--- config.mk ---
export PLATFORM = asap7
export DESIGN_NAME = rr_arbiter8
export DESIGN_NICKNAME = d
export VERILOG_FILES = /design/src/rtl/rr_arbiter8_pkg.sv /design/src/rtl/prio_enc8to3.sv /design/src/rtl/rr_arbiter8.sv
export SDC_FILE = /design/constraint.sdc
export NUM_CORES = 1
export LEC_CHECK = 0
export ABC_AREA = 1
export BUFFER_PORTS_ARGS = -buffer_cell BUFx2_ASAP7_75t_R
export CORE_ASPECT_RATIO = 0.5
export CORE_MARGIN = 1
export CORE_UTILIZATION = 40
export CORNER = TC
export CTS_CLUSTER_SIZE = 30
export DETAILED_ROUTE_END_ITERATION = 7
export GPL_TIMING_DRIVEN = 0
export SETUP_SLACK_MARGIN = 50.0
export SYNTH_ARGS = -nofsm -noshare
export SYNTH_HDL_FRONTEND = slang
export SYNTH_SLANG_ARGS = --single-unit
--- constraint.sdc ---
# times in ps, capacitances in fF
create_clock -name clk -period 1100 [get_ports clk]
set_input_delay 55 -clock clk [delete_from_list [all_inputs] [get_ports clk]]
set_output_delay 55 -clock clk [all_outputs]
set_load 10 [all_outputs]
--- src/rtl/rr_arbiter8_pkg.sv ---
// rr_arbiter8_pkg: shared sizes, state type and rotate helper for rr_arbiter8
package rr_arbiter8_pkg;
  localparam int N_REQ = 8;
  localparam int IDX_W = 3;
  typedef enum logic {IDLE, GRANT} state_t;
  function automatic logic [N_REQ-1:0] rot_mask(input logic [N_REQ-1:0] v, input logic [IDX_W-1:0] sh);
    logic [2*N_REQ-1:0] d;
    d = {v, v} >> sh;
    return d[N_REQ-1:0];
  endfunction
endpackage

--- src/rtl/prio_enc8to3.sv ---
// prio_enc8to3: index of the lowest set bit of an 8-bit vector, plus valid
module prio_enc8to3
  import rr_arbiter8_pkg::*;
(
  input  logic [N_REQ-1:0] vec,
  output logic [IDX_W-1:0] idx,
  output logic             valid
);
  always_comb begin
    idx = '0;
    for (int i = N_REQ - 1; i >= 0; i--) idx = vec[i] ? IDX_W'(i) : idx;
  end
  assign valid = |vec;
endmodule

--- src/rtl/rr_arbiter8.sv ---
// rr_arbiter8: 8-way round-robin arbiter with hold limit
// ARB_GRANT_CNT_EN adds a saturating grant_cnt output.
module rr_arbiter8
  import rr_arbiter8_pkg::*;
#(
  parameter int HOLD_MAX = 16,
  parameter int CNT_W    = 16
) (
  input  logic             clk,
  input  logic             rst,
  input  logic [N_REQ-1:0] req,
  output logic             gnt_valid,
  output logic [IDX_W-1:0] gnt_idx,
  output logic [N_REQ-1:0] gnt_onehot
`ifdef ARB_GRANT_CNT_EN
  ,
  output logic [CNT_W-1:0] grant_cnt
`endif
);
  localparam int HW = HOLD_MAX > 0 ? $clog2(HOLD_MAX + 1) : 1;
  if (CNT_W < 1 || HOLD_MAX < 0) begin : g_bad_param
    $error("rr_arbiter8: invalid parameters");
  end
  state_t           state;
  logic [IDX_W-1:0] ptr;
  logic [HW-1:0]    hold;
  logic             held, forced, rel, load, enc_v;
  logic [IDX_W-1:0] arb_ptr, enc_idx, win;
  logic [N_REQ-1:0] arb_vec;
  assign held    = req[gnt_idx];
  assign forced  = (HOLD_MAX != 0) && (hold == HW'(HOLD_MAX)) && held;
  assign rel     = (state == GRANT) && (!held || forced);
  assign arb_ptr = rel ? gnt_idx + IDX_W'(1) : ptr;
  // a naturally released holder is masked; a forced one competes last
  assign arb_vec = (state == GRANT && !held) ? req & ~gnt_onehot : req;
  assign win     = enc_idx + arb_ptr;
  assign load    = (state == IDLE || rel) && enc_v;
  prio_enc8to3 u_enc (.vec(rot_mask(arb_vec, arb_ptr)), .idx(enc_idx), .valid(enc_v));
  always_ff @(posedge clk) begin
    if (rst) begin
      state      <= IDLE;
      gnt_valid  <= 1'b0;
      gnt_idx    <= '0;
      gnt_onehot <= '0;
      ptr        <= '0;
      hold       <= '0;
    end else begin
      if (rel) ptr <= arb_ptr;
      if (load) begin
        state      <= GRANT;
        gnt_valid  <= 1'b1;
        gnt_idx    <= win;
        gnt_onehot <= N_REQ'(1) << win;
        hold       <= HW'(1);
      end else if (state == IDLE || rel) begin
        state      <= IDLE;
        gnt_valid  <= 1'b0;
        gnt_idx    <= '0;
        gnt_onehot <= '0;
        hold       <= '0;
      end else if (HOLD_MAX != 0 && hold != HW'(HOLD_MAX)) begin
        hold <= hold + HW'(1);
      end
    end
  end
`ifdef ARB_GRANT_CNT_EN
  always_ff @(posedge clk) begin
    if (rst) grant_cnt <= '0;
    else if (load && !(&grant_cnt)) grant_cnt <= grant_cnt + CNT_W'(1);
  end
`endif
endmodule
Yosys cells after proc, flatten, opt, wreduce, memory -nomap -nowiden

Index checks and enable logic that the tools add are counted.

Input port bits: 10
Bits in registers: 20
Output and inout port bits: 12
Word-level logic and storage cells: 49

Reduce and logical (&&, ||, !) cells: 11
Bitwise logic cells: 3
Order comparisons: 1
Equal/unequal tests: 2
Muxes and demuxes: 21
Shift operators: 2
Add/subtract/negate cells: 3

Operators with widths:

| cell                | number |
|---|---|
| $mux 3              | 11 |
| $mux 8              | 3 |
| $shr 16x3->8        | 1 |
| $and 8x8->8         | 1 |
| $not 8->8           | 1 |
| $reduce_or 8->1     | 1 |
| $shl 1x3->8 const A | 1 |
| $mux 1              | 6 |
| $add 5x1->5 const B | 1 |
| $eq 5x5->1 const B  | 1 |
| $ne 5x5->1 const B  | 1 |
| $logic_and 1x1->1   | 4 |
| $lt 3x4->1 const B  | 1 |
| $add 3x1->3 const B | 1 |
| $add 3x3->3         | 1 |
| $bmux 1 s3          | 1 |
| $reduce_bool 3->1   | 1 |
| $reduce_or 3->1     | 1 |
| $logic_or 1x1->1    | 2 |
| $reduce_bool 2->1   | 1 |
| $logic_not 1->1     | 1 |
| $not 1->1           | 1 |

Logic depth before layout (Yosys ltp)

Gate-level depths: netlist of run 1.

Depth in word-level cells: 18
Gate-level depth with buffers: 25
Depth with buffers taken out: 24

By module

A second synthesis of run 1 with hierarchy kept.

Cell total of the unflattened synthesis: 256
Area, all modules: 29.320 um2

By module, submodules not included:

| module       | area an instance (um2) | seq. area each (um2) | times used | cells each |
|---|---|---|---|---|
| rr_arbiter8  | 27.352                 | 5.832                | 1          | 234 |
| prio_enc8to3 | 1.968                  | 0.000                | 1          | 22 |

Least setup slack after synthesis of run 1

OpenSTA, ideal clock, no wires.

Path kind: register to register
Start: register gnt_idx[0]
End: register gnt_onehot[0]
Library setup time: 21.0 ps
Stages on the path, launching flop included: 24
Period minus slack after synthesis: 572.4 ps
Required time: 1079.0 ps
Path slack: 527.6 ps
Data arrival time: 551.5 ps
Path buffers: 3
Cell sequence: DFFHQNx1 > BUFx6f > INVx3 > NOR2x2 > NOR2x2 > NOR3x1 > OAI21x1 > BUFx6f > AOI21x1 > BUFx6f > OAI21x1 > AOI21x1 > OR3x1 > NAND2x2 > INVx1 > AOI21x1 > OAI21x1 > NAND3x1 > FAx1 > XNOR2x2 > OR3x1 > NAND2x2 > NAND2x2 > OAI21x1

Cells in the longest elaborated chain, start to end: 18
Elaborated cells between the ends (all ways): 26
Classes of those cells: add/sub (2); shift (2); mux (13); reduce/logical (9)

Ends and longest elaborated chain:

| what                                                 | line                                                    | RTL |
|---|---|---|
| start: declaration                                   | rr_arbiter8.sv:13                                       | `output logic [IDX_W-1:0] gnt_idx,` |
| start signal: assignment                             | rr_arbiter8.sv:52                                       | `gnt_idx <= win;` |
| $bmux 1 s3                                           | rr_arbiter8.sv:30                                       | `assign held = req[gnt_idx];` |
| $mux 1 (implied by the code)                         | rr_arbiter8.sv:30                                       |  |
| $logic_not 1->1 or $logic_and 1x1->1 (tied branches) | rr_arbiter8.sv:32, rr_arbiter8.sv:35, rr_arbiter8.sv:31 |  |
| $logic_or 1x1->1                                     | rr_arbiter8.sv:32                                       | `assign rel = (state == GRANT) && (!held \|\| forced);` |
| $logic_and 1x1->1                                    | rr_arbiter8.sv:32                                       |  |
| $mux 3                                               | rr_arbiter8.sv:33                                       | `assign arb_ptr = rel ? gnt_idx + IDX_W'(1) : ptr;` |
| $shr 16x3->8                                         | rr_arbiter8_pkg.sv:8                                    | `d = {v, v} >> sh;` |
| $mux 3 (8 in a row)                                  | prio_enc8to3.sv:11                                      | `for (int i = N_REQ - 1; i >= 0; i--) idx = vec[i] ? IDX_W'(i) : idx;` |
| $add 3x3->3                                          | rr_arbiter8.sv:36                                       | `assign win = enc_idx + arb_ptr;` |
| $shl 1x3->8                                          | rr_arbiter8.sv:53                                       | `gnt_onehot <= N_REQ'(1) << win;` |
| $mux 8                                               | rr_arbiter8.sv:49                                       | `if (load) begin` |
| end signal: assignment                               | rr_arbiter8.sv:53                                       |  |
| end: declaration                                     | rr_arbiter8.sv:14                                       | `output logic [N_REQ-1:0] gnt_onehot` |

Parallel ways exist; a longest one is shown, timed or not. The select of a mux whose other input is x is not followed.
A chain may end at the register's enable or synchronous reset.

Worst setup path in the final report of run 1

Start: register gnt_idx[0]
End: register gnt_onehot[2]

The elaborated chain is that of the path after synthesis.

==> flow_metrics.env, run 1 <==
export IMPL_status="complete, no violations"
export IMPL_crit_path_end="gnt_onehot[2]"
export IMPL_syn_instance_count=287
export IMPL_dieWidth_microns=14.89
export IMPL_cts_hold_buf=0
export IMPL_cts_buffers=3
export IMPL_cts_resized=0
export IMPL_drc_errors=0
export IMPL_ioPinCount=22
export IMPL_via_count=2480
export IMPL_vdd_ir_drop_max_mv=3.218
export IMPL_cts_root_buf="BUFx4"
export IMPL_clkTransAtPathRegs_ps=24
export IMPL_nets=324
export IMPL_synth_xor_area_share_pct=1.930
export IMPL_clock_latency_ps=53
export IMPL_synth_fa_ha_area_share_pct=0.6140
export IMPL_synth_comb_area_leader="compound AO/OA/AOI/OAI gates"
export IMPL_r2r_start="gnt_idx[0]"
export IMPL_start_util_pct=41.65
export IMPL_layout_common_cells="61 x OAI21x1, 44 x AOI21x1, 35 x INVx1"
export IMPL_num_rows=23
export IMPL_timing_final_crit_share_pct=56.22
export IMPL_ys_top_cells_by_area="OAI21x1 21%, DFFHQNx1 18%, AOI21x1 15%"
export IMPL_grtUsageTotal_pct=7.225
export IMPL_p_leak_uw=0.02988
export IMPL_io_buffers=21
export IMPL_yosys_area_top_type="OAI21x1"
export IMPL_antennaDiodeCount=0
export IMPL_final_common_cell="OAI21x1"
export IMPL_cts_setup_buffers=0
export IMPL_dp_hpwl_microns=601.4
export IMPL_max_cap_violations=0
export IMPL_vias_per_cell=6.927
export IMPL_hold_class="in2reg"
export IMPL_setup_tns_ps=0
export IMPL_drv_slew=0
export IMPL_synth_nets=298
export IMPL_avgSynthCellArea_sq_um=0.1158
export IMPL_power_density_cell_area_nw_per_um2=8070
export IMPL_drt_pass1_iterations=2
export IMPL_die_area_sq_um=125.8
export IMPL_arrival_ps=659
export IMPL_grt_max_degree=13
export IMPL_synthSimpleGateAreaFrac_pct=28.90
export IMPL_rsz0062_at_grt="no"
export IMPL_place_congestion=0.5752
export IMPL_dieHeight_microns=8.446
export IMPL_fmax_mhz=1617
export IMPL_ctsHtreeMaxLevel=1
export IMPL_clk_path_buf_depth=2
export IMPL_ys_warn_count=1
export IMPL_skew_ps=3.226
export IMPL_cts_tree="built"
export IMPL_relSlewSlack_pct=69.49
export IMPL_overflow=0
export IMPL_syn_area_sq_um=33.24
export IMPL_ant_nets=0
export IMPL_cts_sinks=20
export IMPL_cp_startpoint="gnt_idx[0]"
export IMPL_finalCriticalPeriod_ps=618.4
export IMPL_grt_pass1_wl_mm=1.145
export IMPL_synth_top_area_share_pct=21.40
export IMPL_ys_ff_latch=20
export IMPL_r2r_end="gnt_onehot[2]"
export IMPL_totalWireLength_microns=681
export IMPL_wl_per_cell_microns=1.902
export IMPL_worstMarginPinSlew_ps=97.62
export IMPL_setup_violations=0
export IMPL_core_sq_um=79.81
export IMPL_ys_seq_area_share_pct=17.54
export IMPL_drive_gt1_share_pct=24.36
export IMPL_startpoint_type="register"
export IMPL_final_area_sq_um=36.49
export IMPL_fillers=430
export IMPL_crit_type="reg2reg"
export IMPL_grt_pass1_vias=2414
export IMPL_worst_endpoint_required_ps=1140
export IMPL_ff2ff_path_depth=23
export IMPL_drt_iter0_drc=18
export IMPL_synth_compound_area_share_pct=39.17
export IMPL_synthDistinctLibCells=30
export IMPL_critPathMaxFanout=10
export IMPL_areaGrowthSynthToFinish_pct=9.782
export IMPL_r2r_setup_slack_ps=482
export IMPL_end_kind="register"
export IMPL_place_area_sq_um=36.11
export IMPL_hold_violations=0
## cells in the mapped netlist
cell type,instances
OAI21x1,61
AOI21x1,44
INVx1,35
NAND2x1,30
DFFHQNx1,20
NOR2x1,13
OR3x1,10
AND2x2,8
INVx2,8
NAND2x2,8
NAND3x1,8
BUFx6f,6
AND3x1,5
BUFx2,4
AND2x4,3
AO21x1,3
NOR2x2,3
BUFx12f,2
NOR3x1,2
OAI22x1,2
XNOR2x2,2
XOR2x2,2
AO32x1,1
BUFx3,1
FAx1,1
INVx3,1
INVx4,1
OA21x2,1
OR2x2,1
OR4x1,1
## worst min-delay path by stage
stage / depth (start not counted) / slack (ps) / end / start
2_1_floorplan: 1 / 50 / gnt_idx[0] / rst
5_1_grt: 2 / 21 / gnt_idx[0] / rst
4_1_cts: 2 / 20 / gnt_idx[0] / rst
3_5_place_dp: 2 / 70 / hold[2] / hold[2]
6_report: 2 / 20 / gnt_idx[0] / rst
3_3_place_gp: 2 / 68 / hold[1] / hold[1]
## registers in the layout (all words and copies together) (netlist names)
register    flops
ptr             3
gnt_onehot      8
gnt_idx         3
hold            5
state           1
## critical path, cell delays in order, from the launching register on
cell,delay (ps)
DFFHQNx1,56
BUFx6f,25
AND2x2,23
OAI21x1,23
INVx1,15
NOR2x1,14
OAI21x1,19
BUFx6f,30
AO21x1,28
NAND2x1,20
BUFx2,45
OAI21x1,20
NAND2x1,22
INVx1,21
OAI21x1,12
AOI21x1,12
OAI21x1,21
NAND3x1,20
FAx1,28
XNOR2x2,45
OR3x1,41
NAND2x2,24
NAND2x2,19
OAI21x1,16
## where the power goes
part	internal [uW]	leakage [uW]	switching (uW)	total, uW
clock network	5.33	0.000435	7.09	12.4
logic	81.6	0.0250	165	246
registers	32.0	0.00445	3.76	35.8
total	119	0.0299	176	294
## metal layers
layer  up-vias  share of wire [%]  routed length [microns]  track usage, %
M3         102                 49                      333           15.08
M1         993                  -                        -               -
M5           0                3.5                       24           2.077
M7           -                  0                        0               0
M4          24                8.7                       59           1.830
M2        1361                 39                      263           15.90
M6           0                  0                        0               0
## cell type report
cell class	instances	area (sq um)	area share (%)
Multi-Input combinational cell	209	23.47	64.32
Sequential cell	20	5.832	15.98
Inverter	45	2.158	5.913
Buffer	13	1.779	4.874
Timing Repair Buffer	21	1.531	4.195
Tap cell	46	1.341	3.676
Clock buffer	3	0.3062	0.8390
Clock inverter	1	0.07290	0.1998
## kinds of logic after synthesis
group / Yosys count
adder cells (fa/ha/maj): 1
flip-flops: 20
XOR/XNOR: 4
AO/OA/AOI/OAI: 112
AND/OR/NAND/NOR: 92
buffers and inverters: 58
## per-stage QoR
step           cells  setup WS, ps  total power [uW]  utilization (%)  hold slack, ps
2_1_floorplan    287         527.6             256.4                -           49.87
3_3_place_gp     354         479.9             281.3            45.25           68.13
3_5_place_dp     354         473.3             283.7            45.25           70.41
4_1_cts          358         482.1             295.7            45.73           20.12
5_1_grt          358         455.7             307.5            45.73           20.80
6_report         358         481.6             294.5            45.73           19.64
Note: power is estimated with default switching activity, not from simulation.
==> inputs of run 2 (changes only) <==
==> constraint.sdc (replaced) <==
# times in ps, capacitances in fF
create_clock -name clk -period 590 [get_ports clk]
set_input_delay 29.5 -clock clk [delete_from_list [all_inputs] [get_ports clk]]
set_output_delay 29.5 -clock clk [all_outputs]
set_load 10 [all_outputs]
==> flow_metrics.env, run 2 (same netlist as run 1, synthesis figures left out) <==
export IMPL_dieHeight_microns=8.446
export IMPL_overflow=0
export IMPL_nets=350
export IMPL_worst_endpoint_required_ps=631
export IMPL_regMostFlops="gnt_onehot"
export IMPL_grt_max_degree=13
export IMPL_drt_iter0_drc=17
export IMPL_drt_pass1_iterations=2
export IMPL_num_rows=23
export IMPL_antennaDiodeCount=0
export IMPL_rsz0062_at_grt="yes"
export IMPL_setup_violations=0
export IMPL_totalWireLength_microns=731
export IMPL_dieWidth_microns=14.89
export IMPL_status="complete, no violations"
export IMPL_drv_slew=0
export IMPL_end_kind="register"
export IMPL_relSlewSlack_pct=70.56
export IMPL_drc_errors=0
export IMPL_largest_reg_flops=8
export IMPL_crit_type="reg2reg"
export IMPL_pre_cts_ws_ps=-18.02
export IMPL_areaGrowthSynthToFinish_pct=17.63
export IMPL_final_area_sq_um=39.10
export IMPL_clock_latency_ps=53
export IMPL_worst_slack_ps=0.1317
export IMPL_p_leak_uw=0.03405
export IMPL_arrival_ps=631
export IMPL_grt_pass1_wl_mm=1.199
export IMPL_hold_violations=0
export IMPL_place_congestion=0.5664
export IMPL_grt_pass1_vias=2520
export IMPL_via_count=2583
export IMPL_layout_common_cells="61 x OAI21x1, 44 x AOI21x1, 33 x INVx1"
export IMPL_io_buffers=21
export IMPL_ioPinCount=22
export IMPL_critPathMaxFanout=8
export IMPL_top_regs="gnt_onehot (8), hold (5)"
export IMPL_cts_buffers=3
export IMPL_final_common_cell="OAI21x1"
export IMPL_finalCriticalPeriod_ps=589.9
export IMPL_drive_gt1_share_pct=31.36
export IMPL_startpoint_type="register"
export IMPL_place_area_sq_um=36.22
export IMPL_slowest_stage="DFFHQNx1"
export IMPL_max_cap_violations=0
export IMPL_fillers=443
export IMPL_core_sq_um=79.81
export IMPL_ant_nets=0
export IMPL_critPathMaxStageDelay_ps=55
export IMPL_cts_sinks=20
export IMPL_skew_ps=2.633
export IMPL_fmax_mhz=1695
export IMPL_cp_common_cell="OAI21x1"
export IMPL_worstMarginPinSlew_ps=94.21
export IMPL_grtUsageTotal_pct=7.532
export IMPL_clkTransAtPathRegs_ps=24
export IMPL_ctsHtreeMaxLevel=1
export IMPL_vias_per_cell=6.727
export IMPL_path_cells="BUFx6f, BUFx12f, OAI21x1, NOR2x2, INVx2, AOI21x1, OAI21x1, NAND2x1, NAND2x1, NAND2x2, BUFx12f, AOI21x1, OAI21x1, AND2x2, OAI21x1, AOI21x1, OAI21x1, NAND3x1, FAx1, XNOR2x2, OR3x1, NAND2x2, NAND2x2, OAI21x1"
export IMPL_holdWs_ps=12.31
export IMPL_wl_per_cell_microns=1.904
export IMPL_vdd_ir_drop_max_mv=6.418
export IMPL_die_area_sq_um=125.8
export IMPL_start_util_pct=41.65
export IMPL_cts_tree="built"
export IMPL_cts_root_buf="BUFx4"
export IMPL_clk_path_buf_depth=2
export IMPL_dp_hpwl_microns=602.4
export IMPL_hold_class="in2reg"
export IMPL_power_density_cell_area_nw_per_um2=15800
export IMPL_timing_final_crit_share_pct=99.98
## run 2: changes by cell type in the layout (fill, tap and decap cells not counted), sizes merged
| cell | previous run | this run |
|---|---|---|
| BUF | 37 | 63 |
## run 2: path summary, 6_finish.rpt
path | from | to | slack, ps | cells after the start
max | gnt_idx[0] | gnt_onehot[2] | 0.1 | 24
min | rst | gnt_idx[0] | 12 | 3
max reg2reg | gnt_idx[0] | gnt_onehot[2] | 0.1 | 24
min reg2reg | hold[1] | hold[1] | 68 | 2
## run 2: cell type report
type	instances	area [sq um]	share of cell area (%)
Sequential cell	20	5.832	14.91
Clock buffer	3	0.3062	0.7830
Tap cell	46	1.341	3.430
Inverter	45	2.245	5.742
Buffer	13	1.954	4.996
Clock inverter	1	0.07290	0.1864
Multi-Input combinational cell	209	23.55	60.22
Timing Repair Buffer	47	3.805	9.732
## run 2: worst max-delay path: cells and delay by family, from the launching register on
| kind | cells | cell delay, ps |
|---|---|---|
| simple gates | 9 | 200 |
| compound gates | 9 | 154 |
| buf+inv | 4 | 83 |
| flops | 1 | 55 |
| xor+xnor | 1 | 45 |
| fa+ha+maj | 1 | 33 |
## run 2: repair_timing
action,4_1_cts,5_1_grt
setup endpoints to repair,10,10
setup buffers,20,4
gates resized for setup,9,0
gates cloned,1,0
hold buffers,1,0
pin swaps,24,3
endpoints found under the hold margin,3,0
## run 2: through the flow
step | TNS (ps) | std cells | power, uW | util [%]
5_1_grt | -116.3 | 384 | 641.7 | 49.00
3_5_place_dp | -96.65 | 354 | 533.8 | 45.38
4_1_cts | 0 | 380 | 611.4 | 48.56
3_3_place_gp | -49.92 | 354 | 528.5 | 45.38
6_report | 0 | 384 | 617.7 | 49.00
2_1_floorplan | 0 | 287 | 482.5 | -
## run 2: routing by layer
metal	global-route usage, %	routed length (microns)
M6	0	0
M5	1.338	20
M4	1.551	40
M3	15.98	362
M7	0	0
M2	17.27	308
## run 2: report_power, final
group	total [uW]	switching, uW	internal [uW]
clock network	23.6	13.6	9.96
logic	527	324	204
registers	66.7	6.95	59.7
total	618	344	273
==> inputs of run 3 (changes only) <==
--- a/config.mk
+++ b/config.mk
@@ -6,13 +6,13 @@
 export NUM_CORES = 1
 export LEC_CHECK = 0
 export ABC_AREA = 1
-export BUFFER_PORTS_ARGS = -buffer_cell BUFx2_ASAP7_75t_R
 export CORE_ASPECT_RATIO = 0.5
 export CORE_MARGIN = 1
 export CORE_UTILIZATION = 40
 export CORNER = TC
 export CTS_CLUSTER_SIZE = 30
 export DETAILED_ROUTE_END_ITERATION = 7
+export DONT_BUFFER_PORTS = 1
 export GPL_TIMING_DRIVEN = 0
 export SETUP_SLACK_MARGIN = 50.0
 export SYNTH_ARGS = -nofsm -noshare
==> flow_metrics.env, run 3 (same netlist as run 1, synthesis figures left out) <==
export IMPL_status="complete, no violations"
export IMPL_drc_errors=0
export IMPL_num_rows=23
export IMPL_hold_violations=0
export IMPL_hold_class="in2reg"
export IMPL_drv_slew=0
export IMPL_startpoint_type="register"
export IMPL_cts_sinks=20
export IMPL_worstMarginPinSlew_ps=121.7
export IMPL_timing_final_crit_share_pct=99.30
export IMPL_ff2ff_path_depth=25
export IMPL_setup_violations=0
export IMPL_areaGrowthSynthToFinish_pct=16.84
export IMPL_clock_latency_ps=52
export IMPL_nets=338
export IMPL_critPathMaxFanout=6
export IMPL_grt_max_degree=12
export IMPL_place_congestion=0.5567
export IMPL_min_delay_path_depth=3
export IMPL_dp_hpwl_microns=589.1
export IMPL_drt_pass1_iterations=3
export IMPL_finalCriticalPeriod_ps=585.9
export IMPL_final_area_sq_um=38.84
export IMPL_crit_type="reg2reg"
export IMPL_clkTransAtPathRegs_ps=23
export IMPL_cts_root_buf="BUFx4"
export IMPL_antennaDiodeCount=0
export IMPL_top_regs="gnt_onehot (8), hold (5)"
export IMPL_grt_pass1_vias=2380
export IMPL_die_area_sq_um=125.8
export IMPL_dieWidth_microns=14.89
export IMPL_rsz0062_at_grt="yes"
export IMPL_drive_gt1_share_pct=29.45
export IMPL_p_leak_uw=0.03402
export IMPL_final_common_cell="OAI21x1"
export IMPL_start_util_pct=41.65
export IMPL_grt_pass1_wl_mm=1.138
export IMPL_cts_tree="built"
export IMPL_ant_nets=0
export IMPL_drt_iter0_drc=10
export IMPL_io_buffers=0
export IMPL_min_from="rst"
export IMPL_place_area_sq_um=34.69
export IMPL_worst_endpoint_required_ps=631
export IMPL_via_count=2575
export IMPL_ioPinCount=22
export IMPL_r2r_setup_slack_ps=4
export IMPL_ctsHtreeMaxLevel=1
export IMPL_core_sq_um=79.81
export IMPL_grtUsageTotal_pct=7.101
export IMPL_fin_util_pct=48.67
export IMPL_vias_per_cell=6.922
export IMPL_r2r_start="gnt_idx[0]"
export IMPL_setup_tns_ps=0
export IMPL_largest_reg_flops=8
export IMPL_r2r_end="gnt_onehot[2]"
export IMPL_arrival_ps=627
export IMPL_max_cap_violations=0
export IMPL_dieHeight_microns=8.446
export IMPL_relSlewSlack_pct=61.96
export IMPL_holdPathEnd="ptr[1]"
export IMPL_wl_per_cell_microns=1.919
export IMPL_clk_path_buf_depth=2
export IMPL_skew_ps=2.839
export IMPL_regMostFlops="gnt_onehot"
export IMPL_vdd_ir_drop_max_mv=6.353
export IMPL_totalWireLength_microns=714
export IMPL_layout_common_cells="61 x OAI21x1, 44 x AOI21x1, 33 x INVx1"
export IMPL_cts_buffers=3
export IMPL_overflow=0
export IMPL_end_kind="register"
export IMPL_power_density_cell_area_nw_per_um2=16450
export IMPL_fmax_mhz=1707
run 3: area by class of cell:
| type | count | area [sq um] |
|---|---|---|
| fillers | 426 | 40.97 |
| multi-input cells | 209 | 23.69 |
| flip-flops and latches | 20 | 5.832 |
| repair buffers | 35 | 3.339 |
| inverters | 45 | 2.260 |
| plain buffers | 13 | 1.954 |
| well taps | 46 | 1.341 |
| clock buffers | 4 | 0.4228 |
run 3: how the worst max path moves through the flow:
stage / startpoint / endpoint / slack [ps] / cells after the start
after floorplan: gnt_idx[0] / gnt_onehot[2] / 26 / 24
after global placement: gnt_idx[0] / gnt_onehot[2] / -14 / 23
after detailed placement: gnt_idx[0] / gnt_onehot[2] / -22 / 23
after CTS: gnt_idx[0] / gnt_onehot[3] / -0.07 / 24
after global routing: gnt_idx[0] / gnt_onehot[2] / -19 / 25
final: gnt_idx[0] / gnt_onehot[2] / 4 / 25
run 3: what timing repair did:
action                                  in CTS  in global routing
endpoints found under the hold margin        6                  0
pin swaps                                   18                 19
setup buffers                               18                 13
hold buffers                                 3                  0
endpoints found under the setup margin      10                 10
gates resized for setup                      7                  6
gates cloned                                 1                  0
run 3: per-layer routing:
layer / wire (microns) / GRT usage (%)
M7: 0 / 0
M6: 0 / 0
M5: 26 / 1.478
M4: 44 / 1.520
M3: 357 / 15.18
M2: 285 / 15.94
run 3: report_power, final:
part           switching (uW)  internal (uW)
Sequential               6.97           59.7
Combinational             327            220
Clock                    12.7           12.3
Total                     347            292
run 3: critical path, stage by stage (launching register included):
cell and delay (ps):
DFFHQNx1 55, BUFx6f 27, BUFx12f 21, OAI21x1 17, NOR2x2 16, INVx2 13
AOI21x1 12, OAI21x1 33, NAND2x1 21, NAND2x1 21, NAND2x2 18, BUFx3 22
AOI21x1 15, OAI21x1 13, NAND2x1 21, INVx2 14, OAI21x1 10, AOI21x1 13
OAI21x1 21, NAND3x1 19, FAx1 33, XNOR2x2 43, OR3x2 40, NAND2x2 17
NAND2x2 16, OAI21x1 16
run 3: through the flow:
stage	instances	worst slack [ps]	hold WS (ps)	total power, uW
floorplan	287	26.19	24.37	482.5
global placement	333	-14.01	26.24	518.8
detailed placement	333	-22.03	25.54	523.7
CTS	359	-0.07389	5.983	588.1
global route	372	-19.25	12.71	663.6
finish	372	4.129	11.63	638.9
